This run uses the ASAP7 PDK with modified .lib files. The gates' delay, capacitance and power values were changed, so the results differ from those of the original ASAP7. The other PDK files (.lef, .gds, wire RC) are unchanged.

### src/rtl/and_gate_sequencer.sv
// and_gate_sequencer: self-test controller for a two-input AND gate.
// On start, walks a/b through 00,01,10,11, holding each vector for TICK_DIV
// cycles, samples the synchronised gate output at the end of each window and
// reports a per-vector fail mask plus a pass flag.
//
// Ports:
//   clk        system clock, rising edge
//   rst_n      asynchronous active-low reset
//   start      request a run (accepted only in IDLE)
//   x          gate output under test (asynchronous, 2-flop synchronised)
//   a, b       gate inputs (registered)
//   busy       high while a run is in progress
//   done       one-cycle pulse when a run completes
//   pass       last completed run had no mismatches
//   fail_mask  bit i set when vector i mismatched
//   step       index of the vector currently applied
module and_gate_sequencer #(
  parameter int unsigned TICK_DIV = 50000000,
  parameter int unsigned CNT_W    = 26
) (
  input  logic       clk,
  input  logic       rst_n,
  input  logic       start,
  input  logic       x,
  output logic       a,
  output logic       b,
  output logic       busy,
  output logic       done,
  output logic       pass,
  output logic [3:0] fail_mask,
  output logic [1:0] step
);

  localparam logic [CNT_W-1:0] CNT_LAST = CNT_W'(TICK_DIV - 1);

  typedef enum logic [1:0] {
    S_IDLE   = 2'd0,
    S_RUN    = 2'd1,
    S_REPORT = 2'd2
  } state_t;

  state_t           state_q, state_d;
  logic [CNT_W-1:0] cnt_q, cnt_d;
  logic [1:0]       step_d;
  logic [3:0]       mask_d;
  logic             pass_d, a_d, b_d, busy_d, done_d;
  logic             x_meta, x_sync;

  // Two-flop synchroniser for the gate output
  always_ff @(posedge clk or negedge rst_n) begin
    if (!rst_n) begin
      x_meta <= 1'b0;
      x_sync <= 1'b0;
    end else begin
      x_meta <= x;
      x_sync <= x_meta;
    end
  end

  // State and registered outputs
  always_ff @(posedge clk or negedge rst_n) begin
    if (!rst_n) begin
      state_q   <= S_IDLE;
      cnt_q     <= '0;
      step      <= 2'd0;
      fail_mask <= 4'd0;
      pass      <= 1'b0;
      a         <= 1'b0;
      b         <= 1'b0;
      busy      <= 1'b0;
      done      <= 1'b0;
    end else begin
      state_q   <= state_d;
      cnt_q     <= cnt_d;
      step      <= step_d;
      fail_mask <= mask_d;
      pass      <= pass_d;
      a         <= a_d;
      b         <= b_d;
      busy      <= busy_d;
      done      <= done_d;
    end
  end

  // Next-state and next-output logic
  always_comb begin
    state_d = state_q;
    cnt_d   = cnt_q;
    step_d  = step;
    mask_d  = fail_mask;
    pass_d  = pass;
    a_d     = 1'b0;
    b_d     = 1'b0;
    busy_d  = 1'b0;
    done_d  = 1'b0;

    case (state_q)
      S_IDLE: begin
        if (start) begin
          state_d = S_RUN;
          cnt_d   = '0;
          step_d  = 2'd0;
          mask_d  = 4'd0;
          pass_d  = 1'b0;
          busy_d  = 1'b1;
        end
      end

      S_RUN: begin
        busy_d = 1'b1;
        a_d    = step[1];
        b_d    = step[0];
        cnt_d  = cnt_q + CNT_W'(1);
        if (cnt_q == CNT_LAST) begin
          // End of hold window: the applied vector equals step
          if (x_sync != (step[1] & step[0])) begin
            mask_d = fail_mask | (4'b0001 << step);
          end
          cnt_d = '0;
          if (step == 2'd3) begin
            state_d = S_REPORT;
            busy_d  = 1'b0;
            done_d  = 1'b1;
            a_d     = 1'b0;
            b_d     = 1'b0;
            pass_d  = ~|mask_d;
          end else begin
            step_d = step + 2'd1;
            a_d    = step_d[1];
            b_d    = step_d[0];
          end
        end
      end

      S_REPORT: begin
        state_d = S_IDLE;
      end

      default: begin
        state_d = S_IDLE;
      end
    endcase
  end

endmodule

### config.mk
export PLATFORM = asap7
export DESIGN_NAME = and_gate_sequencer
export DESIGN_NICKNAME = d
export VERILOG_FILES = /design/src/rtl/and_gate_sequencer.sv
export SDC_FILE = /design/constraint.sdc
export NUM_CORES = 1
export LEC_CHECK = 0
export BC_NLDM_LIB_FILES = /design/modified/asap7sc7p5t_AO_RVT_FF_nldm_211120.lib /design/modified/asap7sc7p5t_INVBUF_RVT_FF_nldm_220122.lib /design/modified/asap7sc7p5t_OA_RVT_FF_nldm_211120.lib /design/modified/asap7sc7p5t_SIMPLE_RVT_FF_nldm_211120.lib /design/modified/asap7sc7p5t_SEQ_RVT_FF_nldm_220123.lib
export BUFFER_PORTS_ARGS = -buffer_cell BUFx4_ASAP7_75t_R
export CAP_MARGIN = 15
export CORE_MARGIN = 1
export CORE_UTILIZATION = 40
export CORNER = BC
export CTS_CLUSTER_SIZE = 40
export DETAILED_ROUTE_END_ITERATION = 10
export PLACE_DENSITY_LB_ADDON = 0.15
export SYNTH_ARGS = -nofsm -noshare
export SYNTH_HDL_FRONTEND = slang
export SYNTH_SLANG_ARGS = --single-unit
### constraint.sdc
# times in ps, capacitances in fF
create_clock -name clk -period 602 [get_ports clk]
set_clock_uncertainty 10 [all_clocks]
set_input_delay 0 -clock clk [delete_from_list [all_inputs] [get_ports clk]]
set_output_delay 0 -clock clk [all_outputs]
set_load 5 [all_outputs]
### asap7_excerpts/config.mk
# From asap7/config.mk (excerpt)
# A value set with ?= is a default, which the design's own settings replace.
export DONT_USE_CELLS          = *x1p*_ASAP7* *xp*_ASAP7*
export DONT_USE_CELLS          += SDF* ICG*
export MIN_ROUTING_LAYER       ?= M2
export MIN_CLK_ROUTING_LAYER   ?= M4
export MAX_ROUTING_LAYER       ?= M7
### asap7_excerpts/tech.lef
# From asap7/lef/asap7_tech_1x_201209.lef (excerpt)
LAYER M2
  TYPE ROUTING ;
  DIRECTION HORIZONTAL ;
  WIDTH 0.018 ;
  PITCH 0.045 0.036 ;
END M2
LAYER M3
  TYPE ROUTING ;
  DIRECTION VERTICAL ;
  PITCH 0.036 ;
  WIDTH 0.018 ;
END M3
LAYER M4
  TYPE ROUTING ;
  DIRECTION HORIZONTAL ;
  PITCH 0.048 ;
  WIDTH 0.024 ;
END M4
LAYER M5
  TYPE ROUTING ;
  DIRECTION VERTICAL ;
  PITCH 0.048 ;
  WIDTH 0.024 ;
END M5
LAYER M6
  TYPE ROUTING ;
  DIRECTION HORIZONTAL ;
  PITCH 0.064 ;
  WIDTH 0.032 ;
END M6
LAYER M7
  TYPE ROUTING ;
  DIRECTION VERTICAL ;
  PITCH 0.064 ;
  WIDTH 0.032 ;
  TYPE ROUTING ;
  DIRECTION VERTICAL ;
END M7
# From asap7/lef/asap7sc7p5t_28_R_1x_220121a.lef (excerpt)
SITE asap7sc7p5t
  CLASS CORE ;
  SIZE 0.054 BY 0.270 ;
END asap7sc7p5t
### asap7_excerpts/setRC.tcl
# From asap7/setRC.tcl (excerpt)
# kohm/um and fF/um, for estimates until the routed wires are extracted.
set_layer_rc -layer M2 -resistance 4.62311E-02 -capacitance 1.84542E-01
set_layer_rc -layer M3 -resistance 3.63251E-02 -capacitance 1.53955E-01
set_layer_rc -layer M4 -resistance 2.03083E-02 -capacitance 1.89434E-01
set_layer_rc -layer M5 -resistance 1.93005E-02 -capacitance 1.71593E-01
set_layer_rc -layer M6 -resistance 1.18619E-02 -capacitance 1.76146E-01
set_layer_rc -layer M7 -resistance 1.25311E-02 -capacitance 1.47030E-01
set_wire_rc -signal -resistance 3.23151E-02 -capacitance 1.73323E-01
set_wire_rc -clock -resistance 5.13971E-02 -capacitance 1.44549E-01
### asap7_excerpts/modified/cells.lib
/* modified .lib: these are not the original PDK's values */
/* An excerpt, not the whole library; the values are the modified ones that the flow read. It holds,
   for a selection of cell families, the type with the most total area after synthesis of run 1.
   Some cells of the worst setup path after layout of run 1 are included. Delay tables are given for
   some arcs of that path, cut to the rows and columns near its slews and loads. The other tables
   are samples, cut to their first index points. Units and nominal conditions, the same in each
   file, are given once. Other cells, attributes and tables are omitted. */
/* /design/modified/asap7sc7p5t_AO_RVT_FF_nldm_211120.lib (modified) */
library (asap7sc7p5t_AO_RVT_FF_nldm_211120) {
  delay_model : table_lookup;
  capacitive_load_unit (1,ff);
  leakage_power_unit : "1pW";
  time_unit : "1ps";
  voltage_unit : "1V";
  input_threshold_pct_fall : 50;
  input_threshold_pct_rise : 50;
  nom_voltage : 0.77;
  output_threshold_pct_fall : 50;
  output_threshold_pct_rise : 50;
  slew_lower_threshold_pct_fall : 10;
  slew_lower_threshold_pct_rise : 10;
  slew_upper_threshold_pct_fall : 90;
  slew_upper_threshold_pct_rise : 90;
  lu_table_template (delay_template_7x7_x1) {
    variable_1 : input_net_transition;
    variable_2 : total_output_net_capacitance;
  }
  cell (AO21x1_ASAP7_75t_R) {
    area : 0.08748;
    leakage_power () {
      value : 73.8136;
    }
    pin (Y) {
      direction : output;
      function : "(A1 * A2) + (B)";
      timing () {
        related_pin : "A1";
        timing_sense : positive_unate;
        timing_type : combinational;
        cell_rise (delay_template_7x7_x1) {
          index_1 ("5, 10");
          index_2 ("0.72, 1.44, 2.88");
          values ( \
            "18.2121, 21.5719, 27.5897", \
            "19.5089, 22.8741, 28.884" \
          );
        }
      }
    }
    pin (A1) {
      direction : input;
      capacitance : 0.564207;
    }
    pin (A2) {
      direction : input;
      capacitance : 0.577097;
    }
    pin (B) {
      direction : input;
      capacitance : 0.577361;
    }
  }
}
/* /design/modified/asap7sc7p5t_INVBUF_RVT_FF_nldm_220122.lib (modified) */
library (asap7sc7p5t_INVBUF_RVT_FF_nldm_211120) {
  lu_table_template (delay_template_7x7_x1) {
    variable_1 : input_net_transition;
    variable_2 : total_output_net_capacitance;
  }
  cell (BUFx2_ASAP7_75t_R) {
    area : 0.0729;
    leakage_power () {
      value : 83.4995;
    }
    pin (Y) {
      direction : output;
      function : "A";
      timing () {
        related_pin : "A";
        timing_sense : positive_unate;
        timing_type : combinational;
        cell_rise (delay_template_7x7_x1) {
          index_1 ("5, 10");
          index_2 ("1.44, 2.88");
          values ( \
            "22.0728, 26.0508", \
            "24.725, 28.6929" \
          );
        }
      }
    }
    pin (A) {
      direction : input;
      capacitance : 0.398159;
    }
  }
  cell (INVx1_ASAP7_75t_R) {
    area : 0.04374;
    leakage_power () {
      value : 25.1145;
    }
    pin (Y) {
      direction : output;
      function : "!A";
      timing () {
        related_pin : "A";
        timing_sense : negative_unate;
        timing_type : combinational;
        cell_rise (delay_template_7x7_x1) {
          index_1 ("5, 10");
          index_2 ("0.72, 1.44, 2.88");
          values ( \
            "5.66287, 7.81609, 12.0325", \
            "7.27438, 9.64965, 13.847" \
          );
        }
      }
    }
    pin (A) {
      direction : input;
      capacitance : 0.533298;
    }
  }
}
/* /design/modified/asap7sc7p5t_OA_RVT_FF_nldm_211120.lib (modified) */
library (asap7sc7p5t_OA_RVT_FF_nldm_211120) {
  lu_table_template (delay_template_7x7_x1) {
    variable_1 : input_net_transition;
    variable_2 : total_output_net_capacitance;
  }
  cell (OAI21x1_ASAP7_75t_R) {
    area : 0.11664;
    leakage_power () {
      value : 112.637;
    }
    pin (Y) {
      direction : output;
      function : "(!A1 * !A2) + (!B)";
      timing () {
        related_pin : "A1";
        timing_sense : negative_unate;
        timing_type : combinational;
        cell_rise (delay_template_7x7_x1) {
          index_1 ("5, 10, 20");
          index_2 ("0.72, 1.44, 2.88");
          values ( \
            "12.7322, 15.9319, 22.1225", \
            "15.2463, 18.3957, 24.6053", \
            "19.442, 23.3374, 29.989" \
          );
        }
      }
    }
    pin (A1) {
      direction : input;
      capacitance : 0.817879;
    }
    pin (A2) {
      direction : input;
      capacitance : 0.712087;
    }
    pin (B) {
      direction : input;
      capacitance : 0.910067;
    }
  }
}
/* /design/modified/asap7sc7p5t_SIMPLE_RVT_FF_nldm_211120.lib (modified) */
library (asap7sc7p5t_SIMPLE_RVT_FF_nldm_250407) {
  lu_table_template (delay_template_7x7) {
    variable_1 : input_net_transition;
    variable_2 : total_output_net_capacitance;
  }
  power_lut_template (power_template_7x7) {
    variable_1 : input_transition_time;
    variable_2 : total_output_net_capacitance;
  }
  cell (AND2x4_ASAP7_75t_R) {
    area : 0.1458;
    pin (Y) {
      direction : output;
      function : "(A * B)";
      timing () {
        related_pin : "B";
        timing_sense : positive_unate;
        timing_type : combinational;
        cell_rise (delay_template_7x7) {
          index_1 ("5, 10, 20");
          index_2 ("2.88, 5.76, 11.52");
          values ( \
            "20.6523, 24.3214, 30.6655", \
            "22.7943, 26.4576, 32.8016", \
            "26.5842, 30.2692, 36.6111" \
          );
        }
      }
    }
    pin (A) {
      direction : input;
      capacitance : 1.02674;
    }
    pin (B) {
      direction : input;
      capacitance : 0.989443;
    }
  }
  cell (AND3x1_ASAP7_75t_R) {
    area : 0.08748;
    cell_leakage_power : 101.882;
    leakage_power () {
      value : 101.882;
    }
    pin (Y) {
      direction : output;
      function : "(A * B * C)";
      internal_power () {
        related_pin : "C";
        rise_power (power_template_7x7) {
          index_1 ("5, 10, 20");
          index_2 ("0.72, 1.44");
          values ( \
            "0.394716, 0.405435", \
            "0.383077, 0.393681", \
            "0.372279, 0.379215" \
          );
        }
      }
    }
    pin (A) {
      direction : input;
      capacitance : 0.594523;
    }
    pin (B) {
      direction : input;
      capacitance : 0.557327;
    }
    pin (C) {
      direction : input;
      capacitance : 0.587329;
    }
  }
  cell (NAND2x1_ASAP7_75t_R) {
    area : 0.08748;
    cell_leakage_power : 64.9903;
    leakage_power () {
      value : 64.9903;
    }
    pin (Y) {
      direction : output;
      function : "(!A) + (!B)";
      timing () {
        related_pin : "A";
        timing_sense : negative_unate;
        timing_type : combinational;
        cell_rise (delay_template_7x7) {
          index_1 ("5, 10");
          index_2 ("0.72, 1.44");
          values ( \
            "9.22838, 11.6111", \
            "11.1788, 13.5758" \
          );
        }
      }
    }
    pin (A) {
      direction : input;
      capacitance : 0.722917;
    }
    pin (B) {
      direction : input;
      capacitance : 0.723969;
    }
  }
  cell (NOR2x1_ASAP7_75t_R) {
    area : 0.08748;
    cell_leakage_power : 55.0475;
    leakage_power () {
      value : 55.0475;
    }
    pin (Y) {
      direction : output;
      function : "(!A * !B)";
      timing () {
        related_pin : "A";
        timing_sense : negative_unate;
        timing_type : combinational;
        cell_rise (delay_template_7x7) {
          index_1 ("5, 10, 20");
          index_2 ("0.72, 1.44, 2.88");
          values ( \
            "7.20765, 9.21438, 13.1393", \
            "8.5023, 10.5731, 14.5176", \
            "10.1702, 12.6392, 17.0222" \
          );
        }
      }
    }
    pin (A) {
      direction : input;
      capacitance : 0.806186;
    }
    pin (B) {
      direction : input;
      capacitance : 0.817101;
    }
  }
  cell (OR3x1_ASAP7_75t_R) {
    area : 0.08748;
    cell_leakage_power : 109.938;
    leakage_power () {
      value : 109.938;
    }
    pin (Y) {
      direction : output;
      function : "(A) + (B) + (C)";
      timing () {
        related_pin : "C";
        timing_sense : positive_unate;
        timing_type : combinational;
        cell_fall (delay_template_7x7) {
          index_1 ("20, 40");
          index_2 ("0.72, 1.44, 2.88");
          values ( \
            "28.5891, 31.8586, 37.3116", \
            "31.8545, 35.2319, 40.8424" \
          );
        }
      }
      internal_power () {
        related_pin : "C";
        rise_power (power_template_7x7) {
          index_1 ("5, 10, 20");
          index_2 ("0.72, 1.44");
          values ( \
            "0.494279, 0.510454", \
            "0.481974, 0.494836", \
            "0.470431, 0.481933" \
          );
        }
      }
    }
    pin (A) {
      direction : input;
      capacitance : 0.437976;
    }
    pin (B) {
      direction : input;
      capacitance : 0.410835;
    }
    pin (C) {
      direction : input;
      capacitance : 0.433;
    }
  }
  cell (OR4x1_ASAP7_75t_R) {
    area : 0.10206;
    pin (Y) {
      direction : output;
      function : "(A) + (B) + (C) + (D)";
      timing () {
        related_pin : "C";
        timing_sense : positive_unate;
        timing_type : combinational;
        cell_fall (delay_template_7x7) {
          index_1 ("20, 40");
          index_2 ("2.88, 5.76, 11.52");
          values ( \
            "45.116, 55.26, 73.3348", \
            "49.1384, 59.3903, 77.5071" \
          );
        }
      }
      timing () {
        related_pin : "D";
        timing_sense : positive_unate;
        timing_type : combinational;
        cell_fall (delay_template_7x7) {
          index_1 ("40, 80, 160");
          index_2 ("1.44, 2.88, 5.76");
          values ( \
            "42.3679, 48.473, 58.6822", \
            "46.8279, 53.0854, 63.5151", \
            "54.5213, 61.0799, 71.8798" \
          );
        }
      }
    }
    pin (A) {
      direction : input;
      capacitance : 0.440143;
    }
    pin (B) {
      direction : input;
      capacitance : 0.411142;
    }
    pin (C) {
      direction : input;
      capacitance : 0.410264;
    }
    pin (D) {
      direction : input;
      capacitance : 0.422397;
    }
  }
  cell (OR5x1_ASAP7_75t_R) {
    area : 0.11664;
    pin (Y) {
      direction : output;
      function : "(A) + (B) + (C) + (D) + (E)";
      timing () {
        related_pin : "E";
        timing_sense : positive_unate;
        timing_type : combinational;
        cell_fall (delay_template_7x7) {
          index_1 ("20, 40");
          index_2 ("2.88, 5.76");
          values ( \
            "53.9178, 64.7745", \
            "56.987, 67.8842" \
          );
        }
      }
    }
    pin (A) {
      direction : input;
      capacitance : 0.380118;
    }
    pin (B) {
      direction : input;
      capacitance : 0.35006;
    }
    pin (C) {
      direction : input;
      capacitance : 0.348718;
    }
    pin (D) {
      direction : input;
      capacitance : 0.34899;
    }
    pin (E) {
      direction : input;
      capacitance : 0.376305;
    }
  }
  cell (TIEHIx1_ASAP7_75t_R) {
    area : 0.04374;
    cell_leakage_power : 0.735119;
    leakage_power () {
      value : 0.735119;
    }
    pin (H) {
      direction : output;
      function : "1";
    }
  }
  cell (XOR2x2_ASAP7_75t_R) {
    area : 0.16038;
    cell_leakage_power : 154.566;
    leakage_power () {
      value : 154.566;
    }
    pin (Y) {
      direction : output;
      function : "(A * !B) + (!A * B)";
      timing () {
        related_pin : "B";
        timing_sense : non_unate;
        timing_type : combinational;
        cell_rise (delay_template_7x7) {
          index_1 ("10, 20");
          index_2 ("1.44, 2.88");
          values ( \
            "42.1509, 46.5095", \
            "47.0648, 51.4197" \
          );
        }
      }
    }
    pin (A) {
      direction : input;
      capacitance : 0.667203;
    }
    pin (B) {
      direction : input;
      capacitance : 0.724766;
    }
  }
}
/* /design/modified/asap7sc7p5t_SEQ_RVT_FF_nldm_220123.lib (modified) */
library (asap7sc7p5t_SEQ_RVT_FF_nldm_220123) {
  lu_table_template (delay_template_7x7) {
    variable_1 : input_net_transition;
    variable_2 : total_output_net_capacitance;
  }
  power_lut_template (passive_power_template_7x1) {
    variable_1 : input_transition_time;
  }
  cell (DFFASRHQNx1_ASAP7_75t_R) {
    area : 0.37908;
    leakage_power () {
      value : 289.82;
    }
    pin (QN) {
      direction : output;
      function : "IQN";
      timing () {
        related_pin : "CLK";
        timing_sense : non_unate;
        timing_type : rising_edge;
        cell_fall (delay_template_7x7) {
          index_1 ("40, 80, 160");
          index_2 ("0.72, 1.44, 2.88, 5.76");
          values ( \
            "52.208, 56.748, 64.0746, 75.2555", \
            "58.6031, 63.1375, 70.4683, 81.644", \
            "66.998, 71.5096, 78.8212, 89.9887" \
          );
        }
      }
    }
    pin (CLK) {
      direction : input;
      capacitance : 0.49812;
      internal_power () {
        when : "(!D * !RESETN * !SETN * !QN)";
        rise_power (passive_power_template_7x1) {
          index_1 ("5, 10, 20");
          values ( \
            "0.317775, 0.313177, 0.308723" \
          );
        }
      }
    }
    pin (D) {
      direction : input;
      capacitance : 0.617195;
    }
    pin (RESETN) {
      direction : input;
      capacitance : 0.79488;
    }
    pin (SETN) {
      direction : input;
      capacitance : 1.15282;
    }
    ff (IQN,IQNN) {
      clear : "!SETN";
      clocked_on : "CLK";
      next_state : "!D";
      preset : "!RESETN";
    }
  }
}
Results with the modified .lib:
=== After elaboration in Yosys (flattened, before gate mapping) ===
Cells that the tools add are included.

* Bitwise gates (word level): 2
* Multiplexer cells: 34
* Shifts and indexed selects: 1
* Reductions and logical operators: 9
* Equal/unequal tests: 8
* $add $sub $neg: 2

{| class="wikitable"
|+ Operators with widths
! kind !! count
|-
| $mux W26 || 2
|-
| $pmux W26 S2 || 1
|-
| $add A26 B1 Y26 const B || 1
|-
| $eq A26 B26 Y1 const B || 1
|-
| $mux W4 || 5
|-
| $mux W1 || 15
|-
| $mux W2 || 6
|-
| $ne A2 B2 Y1 const B || 4
|-
| $pmux W2 S2 || 2
|-
| $pmux W4 S2 || 1
|-
| $reduce_and A4 Y1 || 2
|-
| $reduce_and A3 Y1 || 2
|-
| $or A4 B4 Y4 || 1
|-
| $pmux W1 S2 || 2
|-
| $reduce_or A4 Y1 || 1
|-
| $shl A1 B2 Y4 const A || 1
|-
| $add A2 B1 Y2 const B || 1
|-
| $eq A2 B1 Y1 const B || 1
|-
| $eq A2 B2 Y1 const B || 1
|-
| $logic_not A2 Y1 || 1
|-
| $reduce_and A2 Y1 || 1
|-
| $reduce_bool A2 Y1 || 1
|-
| $and A1 B1 Y1 || 1
|-
| $logic_not A1 Y1 || 1
|-
| $ne A1 B1 Y1 || 1
|}

* Bits in registers: 41
* Bits of input ports: 4

=== Longest topological paths before layout ===
Gate-level depths: netlist of run 1.

* Depth in word-level cells: 10
* Depth in mapped cells: 8
* Depth with buffers taken out: 6

=== Worst setup path after synthesis of run 1 ===
OpenSTA, ideal clock, no wires.

* Path type: register -> register
* Start point: register cnt_q[2]
* End point: register cnt_q[14]
* Arrival: 307.0 ps
* Cell stages (with the launch flop): 8
* Path buffers: 1
* Data required time: 574.9 ps
* Slack: 267.9 ps
* Path through: DFFASRHQNx1 > OR4x1 > OR5x1 > BUFx2 > OR4x1 > OR3x1 > XOR2x2 > AND2x4

* Longest elaborated chain between the ends: 3
* Elaborated cells between the ends (all ways): 4
* Classes of those cells: add/sub (1); eq/ne (1); mux (2)

{| class="wikitable"
|+ Ends and longest elaborated chain
! item !! line !! RTL
|-
| from (decl) || 43 || <nowiki>logic [CNT_W-1:0] cnt_q, cnt_d;</nowiki>
|-
| from (signal assigned) || 74 || <nowiki>cnt_q <= cnt_d;</nowiki>
|-
| $add A26 B1 Y26 or $eq A26 B26 Y1 (tied branches) || 113, 114 ||
|-
| $mux W26 (*) || 114 || <nowiki>if (cnt_q == CNT_LAST) begin</nowiki>
|-
| $pmux W26 S2 (*) || 97 || <nowiki>case (state_q)</nowiki>
|}

Every way passes the cells marked *; elsewhere a longest branch is shown, timed or not.
A chain may end at the register's enable or synchronous reset.

=== Worst setup path in the final report of run 1 ===
Same ends and word-level chain as after synthesis.

=== Use of the excerpt's cells after synthesis of run 1 ===
{| class="wikitable"
|+ Cells by type
! cell type !! count !! area (um^2)
|-
| DFFASRHQNx1 || 41 || 15.542
|-
| OR3x1 || 19 || 1.662
|-
| OR4x1 || 15 || 1.531
|-
| AND3x1 || 16 || 1.400
|-
| INVx1 || 30 || 1.312
|-
| OR5x1 || 10 || 1.166
|-
| AO21x1 || 12 || 1.050
|-
| BUFx2 || 13 || 0.948
|-
| OAI21x1 || 8 || 0.933
|-
| NAND2x1 || 10 || 0.875
|-
| XOR2x2 || 4 || 0.642
|-
| NOR2x1 || 6 || 0.525
|-
| AND2x4 || 3 || 0.437
|-
| TIEHIx1 || 1 || 0.044
|-
| types not in the excerpt (16) || 39 || 4.651
|-
| all cells || 227 || 32.718
|}

=== Slew, load and delay along the final worst setup path of run 1 ===
Loads are pin plus wire capacitance. Wire resistance can move a delay away from a plain table lookup.

* Path type: register -> register
* Clock arrival at the launching flip-flop: 68.8 ps

{| class="wikitable"
|+ Arc by arc
! cell type !! timing arc !! edge in and out !! wire delay to the input (ps) !! input transition (ps) !! fanout !! load capacitance (fF) !! cell delay (ps)
|-
| DFFASRHQNx1 || CLK -> QN || rise -> fall || 0.0 || 50.4 || 4 || 2.39 || 63.2
|-
| OR4x1 || C -> Y || fall -> fall || 0.1 || 28.6 || 5 || 3.14 || 47.6
|-
| OR5x1 || E -> Y || fall -> fall || 0.4 || 29.4 || 7 || 4.87 || 62.4
|-
| OR4x1 || D -> Y || fall -> fall || 0.8 || 44.1 || 4 || 2.52 || 47.3
|-
| OR3x1 || C -> Y || fall -> fall || 0.3 || 27.5 || 2 || 1.57 || 33.5
|-
| XOR2x2 || B -> Y || fall -> rise || 0.2 || 17.5 || 1 || 1.08 || 44.7
|-
| AND2x4 || B -> Y || rise -> rise || 0.1 || 13.6 || 1 || 0.68 || 21.4
|}

* Arrival: 390.9 ps
* Data required time: 645.4 ps
* Slack: 254.6 ps

Results with the modified .lib:
==> reports/qor.yml, run 1 <==
status:
  status: "completed"
critical_path:
  r2r-end: "cnt_q[14]"
  path_max_fanout: 7
  cp.arrival_ps: 391
  start_kind: "register"
  path_cells: "OR4x1, OR5x1, OR4x1, OR3x1, XOR2x2, AND2x4"
  ff2ff_path_depth: 6
  timing.critical_path.mode_cell: "OR4x1"
  cpMaxStageDelayCell: "DFFASRHQNx1"
  crit_cells: 6
  startpoint: "cnt_q[2]"
  critPathTopFamily: "simple AND/OR/NAND/NOR gates"
  worstSetupEndpoint: "cnt_q[14]"
  rrSetupSlack_ps: 255
  path_buf_inv: 0
  end_kind: "register"
  r2r-start: "cnt_q[2]"
  slowest_delay_ps: 63
  crit_required_ps: 645
  crit_type: "register to register"
layout:
  num_antenna_cells: 0
  syn_to_final_growth_pct: 14.6
  fin_area_um2: 37.5
  drive_gt1_share_pct: 20.0
  final_nets: 283
  fillerInstances: 431
detailed_routing:
  drt-vias-per-instance: 6.29
  wl_um: 545
  wl_m3_um: 275
  detail_route.wl_per_cell_um: 1.58
  vias: 2178
  firstDrtPassIters: 4
  drcViolationCount: 0
  drt_iter0_drc: 26
  drt-m2-wl_um: 229
  ant_nets: 0
  wl_m4_um: 29
synth:
  synth_top_cell_area_share_pct: 47.5
  synth.area.top_cells: "DFFASRHQNx1 48%, OR3x1 5.1%, OR4x1 4.7%"
  yosys_most_used_dff: "DFFASRHQNx1"
  synth_warnings: 1
  synth_seq_cells: 41
  netlist_area_um2: 32.7
  syn_inst: 227
  syn_area_per_cell_um2: 0.144
  synth_common_cells: "41 x DFFASRHQNx1, 30 x INVx1, 19 x OR3x1"
  seq_area_frac_synth_pct: 47.5
  synth.most_common_cell: "DFFASRHQNx1"
  ys_types: 30
  yosysTopAreaCell: "DFFASRHQNx1"
  synthArstFlopShare_pct: 100
timing:
  hold-worst-slack_ps: 14.7
  post-route-period-util_pct: 57.7
  hold_viol: 0
  clock.fmax_mhz: 2880
  rsz0062_at_grt: "no"
  relSlewSlack_pct: 31.5
  setup_viol: 0
  fin_crit_ps: 347
  maxSlewViolCount: 0
  worst_pin_slew_ps: 219
  fin_tns_setup_ps: 0
clock_tree:
  cts_max_level: 2
  cts_buffer_depth: 2
  clkTransAtPathRegs_ps: 50
  clk_latency_ps: 69
  clock_sinks: 41
  cts_tree: "built"
  ctsResizeCount: 0
  cts_buffers: 5
  clockRootBuffer: "BUFx2"
place:
  dp_hpwl_um: 383
  post_dp_cell_area_um2: 36.4
  routabilityCongestion: 0.493
  io_buffers: 14
die:
  fp.dieW_um: 11.0
  row_count: 33
  dieArea_um2: 122
  core_um2: 79.9
  die_y_um: 11.0
  start_util_pct: 41.0
  pin_count: 15
global_route:
  grt_max_degree: 42
  grt_pass1_vias: 1909
  overflow: 0
  grt_usage_pct: 5.72
  grt_pass1_wl_um: 913
power:
  max-vdd-ir-drop_mv: 1.61
  powerDensity_mw_per_mm2: 7660
  power.leakage_nw: 22.0
job:
  maxCapViolations: 0
worst_hold_path:
  hold_class: "input pin to asynchronous set/reset pin"
-- layout make-up --
cell class / count / area [µm²] / share of cell area [%]
Sequential cell: 41 / 15.5 / 41.4
Tap cell: 66 / 1.92 / 5.13
Multi-Input combinational cell: 139 / 14.4 / 38.3
Clock inverter: 3 / 0.248 / 0.661
Tie cell: 41 / 1.79 / 4.78
Inverter: 30 / 1.31 / 3.50
Clock buffer: 5 / 0.365 / 0.972
Timing Repair Buffer: 21 / 1.94 / 5.17
-- metrics by stage --
| step | power (W) | cells | setup slack [ps] | util [%] |
|---|---|---|---|---|
| after floorplan | 0.000208 | 267 | 268 | - |
| after global placement | 0.000231 | 331 | 270 | 45.5 |
| after detailed placement | 0.000231 | 331 | 267 | 45.5 |
| after CTS | 0.000290 | 346 | 255 | 47.0 |
| after global routing | 0.000299 | 346 | 244 | 47.0 |
| final | 0.000287 | 346 | 255 | 47.0 |
-- flip-flops by register name, summed over array words and instances (netlist names) --
name,count
a,1
b,1
busy,1
cnt_q,26
done,1
fail_mask,4
pass,1
state_q,2
step,2
x_meta,1
x_sync,1
-- report_power, final --
part	switching, W	leakage (nW)	internal, W
clock network	0.0000348	0.347	0.0000227
logic	0.0000461	15.0	0.0000745
registers	0.0000168	6.63	0.0000922
-- worst min-delay path by stage --
stage,to,slack [ps],cells past startpoint
after global routing,x_meta,12,5
after floorplan,a,-30,0
after detailed placement,x_meta,7,1
final,cnt_q[3],15,3
after global placement,x_meta,6,1
after CTS,fail_mask[3],14,4
-- layer usage --
layer | vias up | part of all wire, % | track usage (%)
M7 | - | 0 | 0
M6 | 0 | 0 | 0
M5 | 0 | 1.8 | 1.50
M4 | 8 | 5.3 | 1.28
M3 | 89 | 50 | 11.0
M2 | 1235 | 42 | 14.2
M1 | 846 | - | -
-- worst min-delay path, cell delays in order --
cell and delay [ps]:
BUFx2 16, BUFx4 28, BUFx2 97
-- timing repair --
item / 4_1_cts / 5_1_grt
endpoints found under the hold margin: 50 / 0
setup buffers: 0 / 0
hold buffers: 7 / 0
setup endpoints to repair: 0 / 0
-- layout by cell type (no fill, tap or decap), drive strengths merged, types with 4 or more instances in the layout --
master / count
AND2: 5
AND3: 16
AO21: 12
AOI21: 8
BUF: 26
DFFASRHQN: 41
INV: 33
NAND2: 10
NOR2: 6
OA21: 9
OAI21: 8
OR2: 5
OR3: 20
OR4: 16
OR5: 10
TIEHI: 41
XOR2: 4
-- kinds of logic (layout without fill, tap and decap cells) --
group	after synthesis	in the layout	synth area share, %
DFF	41	41	47.5
other	1	41	0.134
and+or+nand+nor	93	93	28.1
buffers and inverters	46	59	8.42
xor gates and xnor gates	5	5	2.45
AOI/OAI and AO/OA	41	41	13.4
Power figures use the tool's default switching activity.
==> run 2, diff against run 1 <==
--- a/config.mk
+++ b/config.mk
@@ -5,6 +5,7 @@
 export SDC_FILE = /design/constraint.sdc
 export NUM_CORES = 1
 export LEC_CHECK = 0
+export ABC_AREA = 1
 export BC_NLDM_LIB_FILES = /design/modified/asap7sc7p5t_AO_RVT_FF_nldm_211120.lib /design/modified/asap7sc7p5t_INVBUF_RVT_FF_nldm_220122.lib /design/modified/asap7sc7p5t_OA_RVT_FF_nldm_211120.lib /design/modified/asap7sc7p5t_SIMPLE_RVT_FF_nldm_211120.lib /design/modified/asap7sc7p5t_SEQ_RVT_FF_nldm_220123.lib
 export BUFFER_PORTS_ARGS = -buffer_cell BUFx4_ASAP7_75t_R
 export CAP_MARGIN = 15
==> constraint.sdc (replaced) <==
# times in ps, capacitances in fF
create_clock -name clk -period 340 [get_ports clk]
set_clock_uncertainty 10 [all_clocks]
set_input_delay 0 -clock clk [delete_from_list [all_inputs] [get_ports clk]]
set_output_delay 0 -clock clk [all_outputs]
set_load 5 [all_outputs]
Results with the modified .lib:
==> run 2 against run 1 <==
Against the previous run:
- maximum frequency is 20% higher
- largest power group unchanged
- worst hold slack better by 0.087 ps
- non-clock buffer count is 3 higher
- wire length is 31% higher
- cell area is 28% higher
- flip-flop and latch count stayed put
- first-iteration DRC count is 73% higher
- worst setup slack worse by 200 ps
- critical endpoint is now cnt_q[20]
- clock power is 88% higher
- die area is 25% higher
- sequential power is 84% higher
- power is 100% higher
==> reports/qor.yml, run 2 <==
timing:
  maxSlewViolCount: 0  # unchanged
  fin_tns_setup_ps: 0  # unchanged
  setup_viol: 0  # unchanged
  hold-worst-slack_ps: 14.8  # +0.0874 ps
  fin_crit_ps: 290  # -57.3 ps
  hold_viol: 0  # unchanged
  relSlewSlack_pct: 29.3  # -2.2 points
  clock.fmax_mhz: 3450  # +20%
  worst_pin_slew_ps: 226  # +7.10 ps
  rsz0062_at_grt: "no"
  post-route-period-util_pct: 85.4  # +28 points
critical_path:
  start_kind: "register"
  path_max_fanout: 17  # +10
  end_kind: "register"
  cp.arrival_ps: 331  # -60 ps
  r2r-start: "state_q[1]"
  crit_type: "register to register"
  crit_required_ps: 381  # -265 ps
  startpoint: "state_q[1]"
power:
  max-vdd-ir-drop_mv: 7.54  # +370%
  powerDensity_mw_per_mm2: 12100  # +58%
  power.leakage_nw: 25.3  # +15%
  total_power_w: 0.000582  # +100%
detailed_routing:
  drcViolationCount: 0  # unchanged
  firstDrtPassIters: 3  # -1
  drt_iter0_drc: 45  # +73%
  detail_route.wl_per_cell_um: 1.57  # -0.53%
  drt-vias-per-instance: 5.65  # -10%
  ant_nets: 0  # unchanged
  vias: 2582  # +19%
  wl_um: 716  # +31%
die:
  row_count: 38  # +15%
  dieArea_um2: 152  # +25%
  core_um2: 106  # +32%
  start_util_pct: 40.4  # -0.54 points
  fp.dieW_um: 12.3  # +12%
  pin_count: 15  # unchanged
  die_y_um: 12.3  # +12%
synth:
  yosys_most_used_dff: "DFFASRHQNx1"
  syn_area_per_cell_um2: 0.132  # -8.4%
  synth_comb_area_leader: "simple AND/OR/NAND/NOR gates"
  synth-xor-area-share_pct: 1.87  # -0.58 points
  synth.most_common_cell: "NOR2x1"
  synth_simple_gate_area_share_pct: 44.1  # +16 points
  synth_seq_cells: 41  # unchanged
  synth.area.top_cells: "DFFASRHQNx1 36%, NOR2x1 15%, NAND2x1 11%"
  synth_warnings: 1  # unchanged
  synth_compound_area_share_pct: 8.79  # -4.6 points
  ys_types: 31  # +3.3%
  synth_common_cells: "72 x NOR2x1, 52 x NAND2x1, 46 x INVx1"
  seq_area_frac_synth_pct: 36.3  # -11 points
  synth_top_cell_area_share_pct: 36.3  # -11 points
  synth_fa_ha_area_share_pct: 0  # unchanged
  netlist_area_um2: 42.8  # +31%
  yosysTopAreaCell: "DFFASRHQNx1"
  syn_inst: 324  # +43%
  synthArstFlopShare_pct: 100  # unchanged
job:
  maxCapViolations: 0  # unchanged
worst_hold_path:
  hold_start: "start"
  hold_class: "input pin to register"
layout:
  fillerInstances: 560  # +30%
  final_common_cell: "NOR2x1"
  syn_to_final_growth_pct: 12.1
  multiInputGateArea_um2: 23.4  # +63%
  fin_cells: 457  # +32%
  fin_area_um2: 48.0  # +28%
  ff_latch_area_um2: 15.5  # unchanged
  largest_register: "cnt_q"
  final_nets: 385  # +36%
  mostFrequentLayoutCells: "72 x NOR2x1, 52 x NAND2x1, 46 x INVx1"
  largest_reg_flops: 26  # unchanged
  reg.largest.list: "cnt_q (26), fail_mask (4)"
  drive_gt1_share_pct: 19.4  # -0.58 points
  num_antenna_cells: 0  # unchanged
global_route:
  grt_use_m2_pct: 14.8  # +0.65 points
  use_m4_pct: 1.35  # +0.068 points
  grt.busiest_layer: "M2"
  grt_usage_pct: 6.09  # +0.37 points
  grt_pass1_wl_um: 1180  # +29%
  grt_max_degree: 42  # unchanged
  overflow: 0  # unchanged
  gr-usage-m3_pct: 12.3  # +1.2 points
  grt_pass1_vias: 2416  # +27%
place:
  routabilityCongestion: 0.574  # +16%
  post_dp_cell_area_um2: 46.8  # +29%
  dp_hpwl_um: 545  # +42%
  io_buffers: 14  # unchanged
  placedCellCount: 442  # +34%
clock_tree:
  cts_max_level: 2  # unchanged
  cts_buffers: 5  # unchanged
  cts_buffer_depth: 2  # unchanged
  cts_tree: "built"
  clkTransAtPathRegs_ps: 47  # -4 ps
  clk_latency_ps: 68  # about the same
  clockRootBuffer: "BUFx2"
  clock_sinks: 41  # unchanged
status:
  status: "completed"
run 2: report_power, final:
group	internal [W]	switching [W]
logic	0.000156	0.000117
clock network	0.0000501	0.0000574
registers	0.000169	0.0000318
total	0.000375	0.000207
run 2: stage by stage:
stage / setup WS [ps] / util [%]
floorplan: 109 / -
global placement: 62.8 / 44.2
detailed placement: 61.8 / 44.2
CTS: 52.7 / 45.3
global route: 38.7 / 45.3
finish: 49.8 / 45.3
run 2: cell type report:
cell class | instances | area share, %
Tie cell | 41 | 3.74
Tap cell | 76 | 4.62
Clock buffer | 6 | 1.00
Clock inverter | 1 | 0.243
Inverter | 48 | 4.62
Multi-Input combinational cell | 220 | 48.8
Timing Repair Buffer | 24 | 4.56
Sequential cell | 41 | 32.4
run 2: critical path, cell delays in order (launching register included):
cell and delay (ps):
DFFASRHQNx1 62, NAND2x2 36, NAND2x2 37, INVx8 23, NOR2x2 32, BUFx3 47, NOR2x1 11
run 2: logic make-up (layout without fill, tap and decap cells):
| logic type | after synthesis | after routing |
|---|---|---|
| xor gates and xnor gates | 5 | 5 |
| AOI/OAI and AO/OA | 34 | 34 |
| DFF | 41 | 41 |
| other | 1 | 41 |
| buffers and inverters | 62 | 79 |
| and+or+nand+nor | 181 | 181 |
run 2: per-layer routing:
metal / vias up / routed length, µm
M6: 0 / 0
M7: - / 0
M1: 1049 / -
M3: 59 / 355
M5: 0 / 10
M4: 13 / 26
M2: 1461 / 324
run 2: worst paths after layout:
kind	to	slack [ps]	depth (start not counted)
hold / removal	cnt_q[24]	15	8
min in group asynchronous	b	18	3
setup reg to reg	cnt_q[20]	50	6
setup / recovery	cnt_q[20]	50	6
hold reg to reg	x_sync	26	1
max in group asynchronous	cnt_q[4]	258	3
run 2: timing repair:
| action | 4_1_cts | 5_1_grt |
|---|---|---|
| hold buffers | 8 | 0 |
| setup buffers | 0 | 0 |
| gates resized for setup | 0 | 0 |
| hold endpoints to repair | 52 | 0 |
==> run 3, diff against run 2 <==
==> constraint.sdc (replaced) <==
# times in ps, capacitances in fF
create_clock -name clk -period 340 [get_ports clk]
set_clock_uncertainty 10 [all_clocks]
set_input_delay 34 -clock clk [delete_from_list [all_inputs] [get_ports clk]]
set_output_delay 34 -clock clk [all_outputs]
set_load 5 [all_outputs]
Results with the modified .lib:
==> run 3 against run 2 <==
Against the previous run:
- critical path depth did not move
- sequential share of layout area rose by 0.20 points
- worst setup slack barely moved
- critical path type unchanged
- maximum frequency barely moved
- register-to-register slack barely moved
- wire length fell by 0.14%
- combinational power barely moved
- cell area fell by 0.61%
- sequential power barely moved
==> reports/qor.yml, run 3 (synthesis results as in run 2) <==
critical_path:
  crit_required_ps: 381  # about the same
  start_kind: "register"
  end_kind: "register"
  cp.arrival_ps: 331  # about the same
  crit_type: "register to register"
  ff2ff_path_depth: 6  # unchanged
  path_max_fanout: 17  # unchanged
layout:
  num_antenna_cells: 0  # unchanged
  largest_reg_flops: 26  # unchanged
  mostFrequentLayoutCells: "72 x NOR2x1, 52 x NAND2x1, 46 x INVx1"
  fin_cells: 453  # -0.88%
  final_nets: 381  # -1.0%
  syn_to_final_growth_pct: 11.5
  final_util_pct: 45.1  # -0.28 points
  ff_latch_area_um2: 15.5  # unchanged
  reg.largest.list: "cnt_q (26), fail_mask (4)"
  multiInputGateArea_um2: 23.4  # unchanged
  final_common_cell: "NOR2x1"
  fillerInstances: 560  # unchanged
  largest_register: "cnt_q"
  drive_gt1_share_pct: 18.6  # -0.85 points
die:
  die_y_um: 12.3  # unchanged
  pin_count: 15  # unchanged
  dieArea_um2: 152  # unchanged
  fp.dieW_um: 12.3  # unchanged
  start_util_pct: 40.4  # unchanged
  row_count: 38  # unchanged
  core_um2: 106  # unchanged
detailed_routing:
  drt-vias-per-instance: 5.66  # +0.10%
  vias: 2562  # -0.77%
  wl_um: 715  # -0.14%
  drcViolationCount: 0  # unchanged
  firstDrtPassIters: 3  # unchanged
  detail_route.wl_per_cell_um: 1.58  # +0.74%
  ant_nets: 0  # unchanged
  drt_iter0_drc: 45  # unchanged
power:
  powerDensity_mw_per_mm2: 12200  # +0.35%
  intPower_w: 0.000374  # -0.36%
  max-vdd-ir-drop_mv: 7.65  # +1.4%
  p_sw_w: 0.000206  # about the same
  seq_power_share_pct: 34.6  # about the same
  p_clk_share_pct: 18.5  # about the same
  p_sw_share_pct: 35.6  # +0.066 points
  p_comb_share_pct: 46.9  # about the same
  total_power_w: 0.000580  # -0.26%
  power.leakage_nw: 25.1  # -0.66%
clock_tree:
  clock_sinks: 41  # unchanged
  clockRootBuffer: "BUFx2"
  cts_buffer_depth: 2  # unchanged
  clkTransAtPathRegs_ps: 46  # about the same
  ctsResizeCount: 0  # unchanged
  clk_latency_ps: 68  # about the same
  cts_tree: "built"
  cts_max_level: 2  # unchanged
  cts_buffers: 5  # unchanged
global_route:
  grt_usage_pct: 6.06  # -0.028 points
  overflow: 0  # unchanged
  grt_pass1_vias: 2386  # -1.2%
  grt_pass1_wl_um: 1170  # -0.68%
  grt_max_degree: 42  # unchanged
worst_hold_path:
  min_path_cells: 6  # -2
  hold_class: "input pin to register"
status:
  status: "completed"
timing:
  post-route-period-util_pct: 85.4  # about the same
  clock.fmax_mhz: 3450  # about the same
  hold-worst-slack_ps: 7.47  # -7.35 ps
  maxSlewViolCount: 0  # unchanged
  setup_viol: 0  # unchanged
  rsz0062_at_grt: "no"
  hold_viol: 0  # unchanged
  relSlewSlack_pct: 61.6  # +32 points
  fin_tns_setup_ps: 0  # unchanged
  worst_pin_slew_ps: 123  # -103 ps
  fin_crit_ps: 290  # +0.0473 ps
place:
  io_buffers: 14  # unchanged
  dp_hpwl_um: 545  # unchanged
  placedCellCount: 442  # unchanged
  routabilityCongestion: 0.574  # unchanged
job:
  maxCapViolations: 0  # unchanged
-- run 3: changes by cell type in the layout (fill, tap and decap cells not counted) --
cell   delta
BUFx2     -4
-- run 3: power groups by stage --
stage          clock (W)  sequential, W  combinational (W)
2_1_floorplan          0       0.000192           0.000234
3_3_place_gp           0       0.000205           0.000273
3_5_place_dp           0       0.000205           0.000273
4_1_cts         0.000111       0.000201           0.000275
5_1_grt         0.000116       0.000205           0.000285
6_report        0.000107       0.000201           0.000272
-- run 3: worst paths after layout --
| kind | startpoint | end | slack, ps |
|---|---|---|---|
| max in group asynchronous | rst_n | cnt_q[4] | 264 |
| worst max register to register | state_q[1] | cnt_q[20] | 50 |
| min in group asynchronous | rst_n | a | 20 |
| worst max-delay path | state_q[1] | cnt_q[20] | 50 |
| worst min register to register | x_meta | x_sync | 26 |
| worst min-delay path | start | cnt_q[24] | 7 |
-- run 3: area by class of cell --
cell class                      count  share of cell area (%)
Inverter                           48                    4.65
Clock buffer                        6                    1.01
Sequential cell                    41                    32.6
Clock inverter                      1                   0.245
Tie cell                           41                    3.76
Multi-Input combinational cell    220                    49.1
Timing Repair Buffer               20                    3.98
Tap cell                           76                    4.65
-- run 3: per-stage QoR --
stage          instance area [µm²]  worst slack [ps]
6_report                      47.7              49.8
3_5_place_dp                  46.8              61.8
2_1_floorplan                 44.5               109
3_3_place_gp                  46.8              62.8
4_1_cts                       47.6              52.7
5_1_grt                       47.7              37.9
-- run 3: what timing repair did --
item | in CTS | in global routing
endpoints found under the hold margin | 42 | 1
setup buffers | 0 | 0
hold buffers | 3 | 1
-- run 3: routing by layer --
layer | GRT usage (%) | vias up | wire length, µm
M7 | 0 | - | 0
M4 | 1.32 | 13 | 26
M5 | 1.29 | 0 | 13
M1 | - | 1041 | -
M3 | 12.1 | 63 | 349
M2 | 14.8 | 1445 | 326
M6 | 0 | 0 | 0
-- run 3: worst max-delay path, stage by stage, from the launching register on --
cell         delay [ps]
DFFASRHQNx1          62
NAND2x2              36
NAND2x2              37
INVx8                23
NOR2x2               32
BUFx3                47
NOR2x1               11
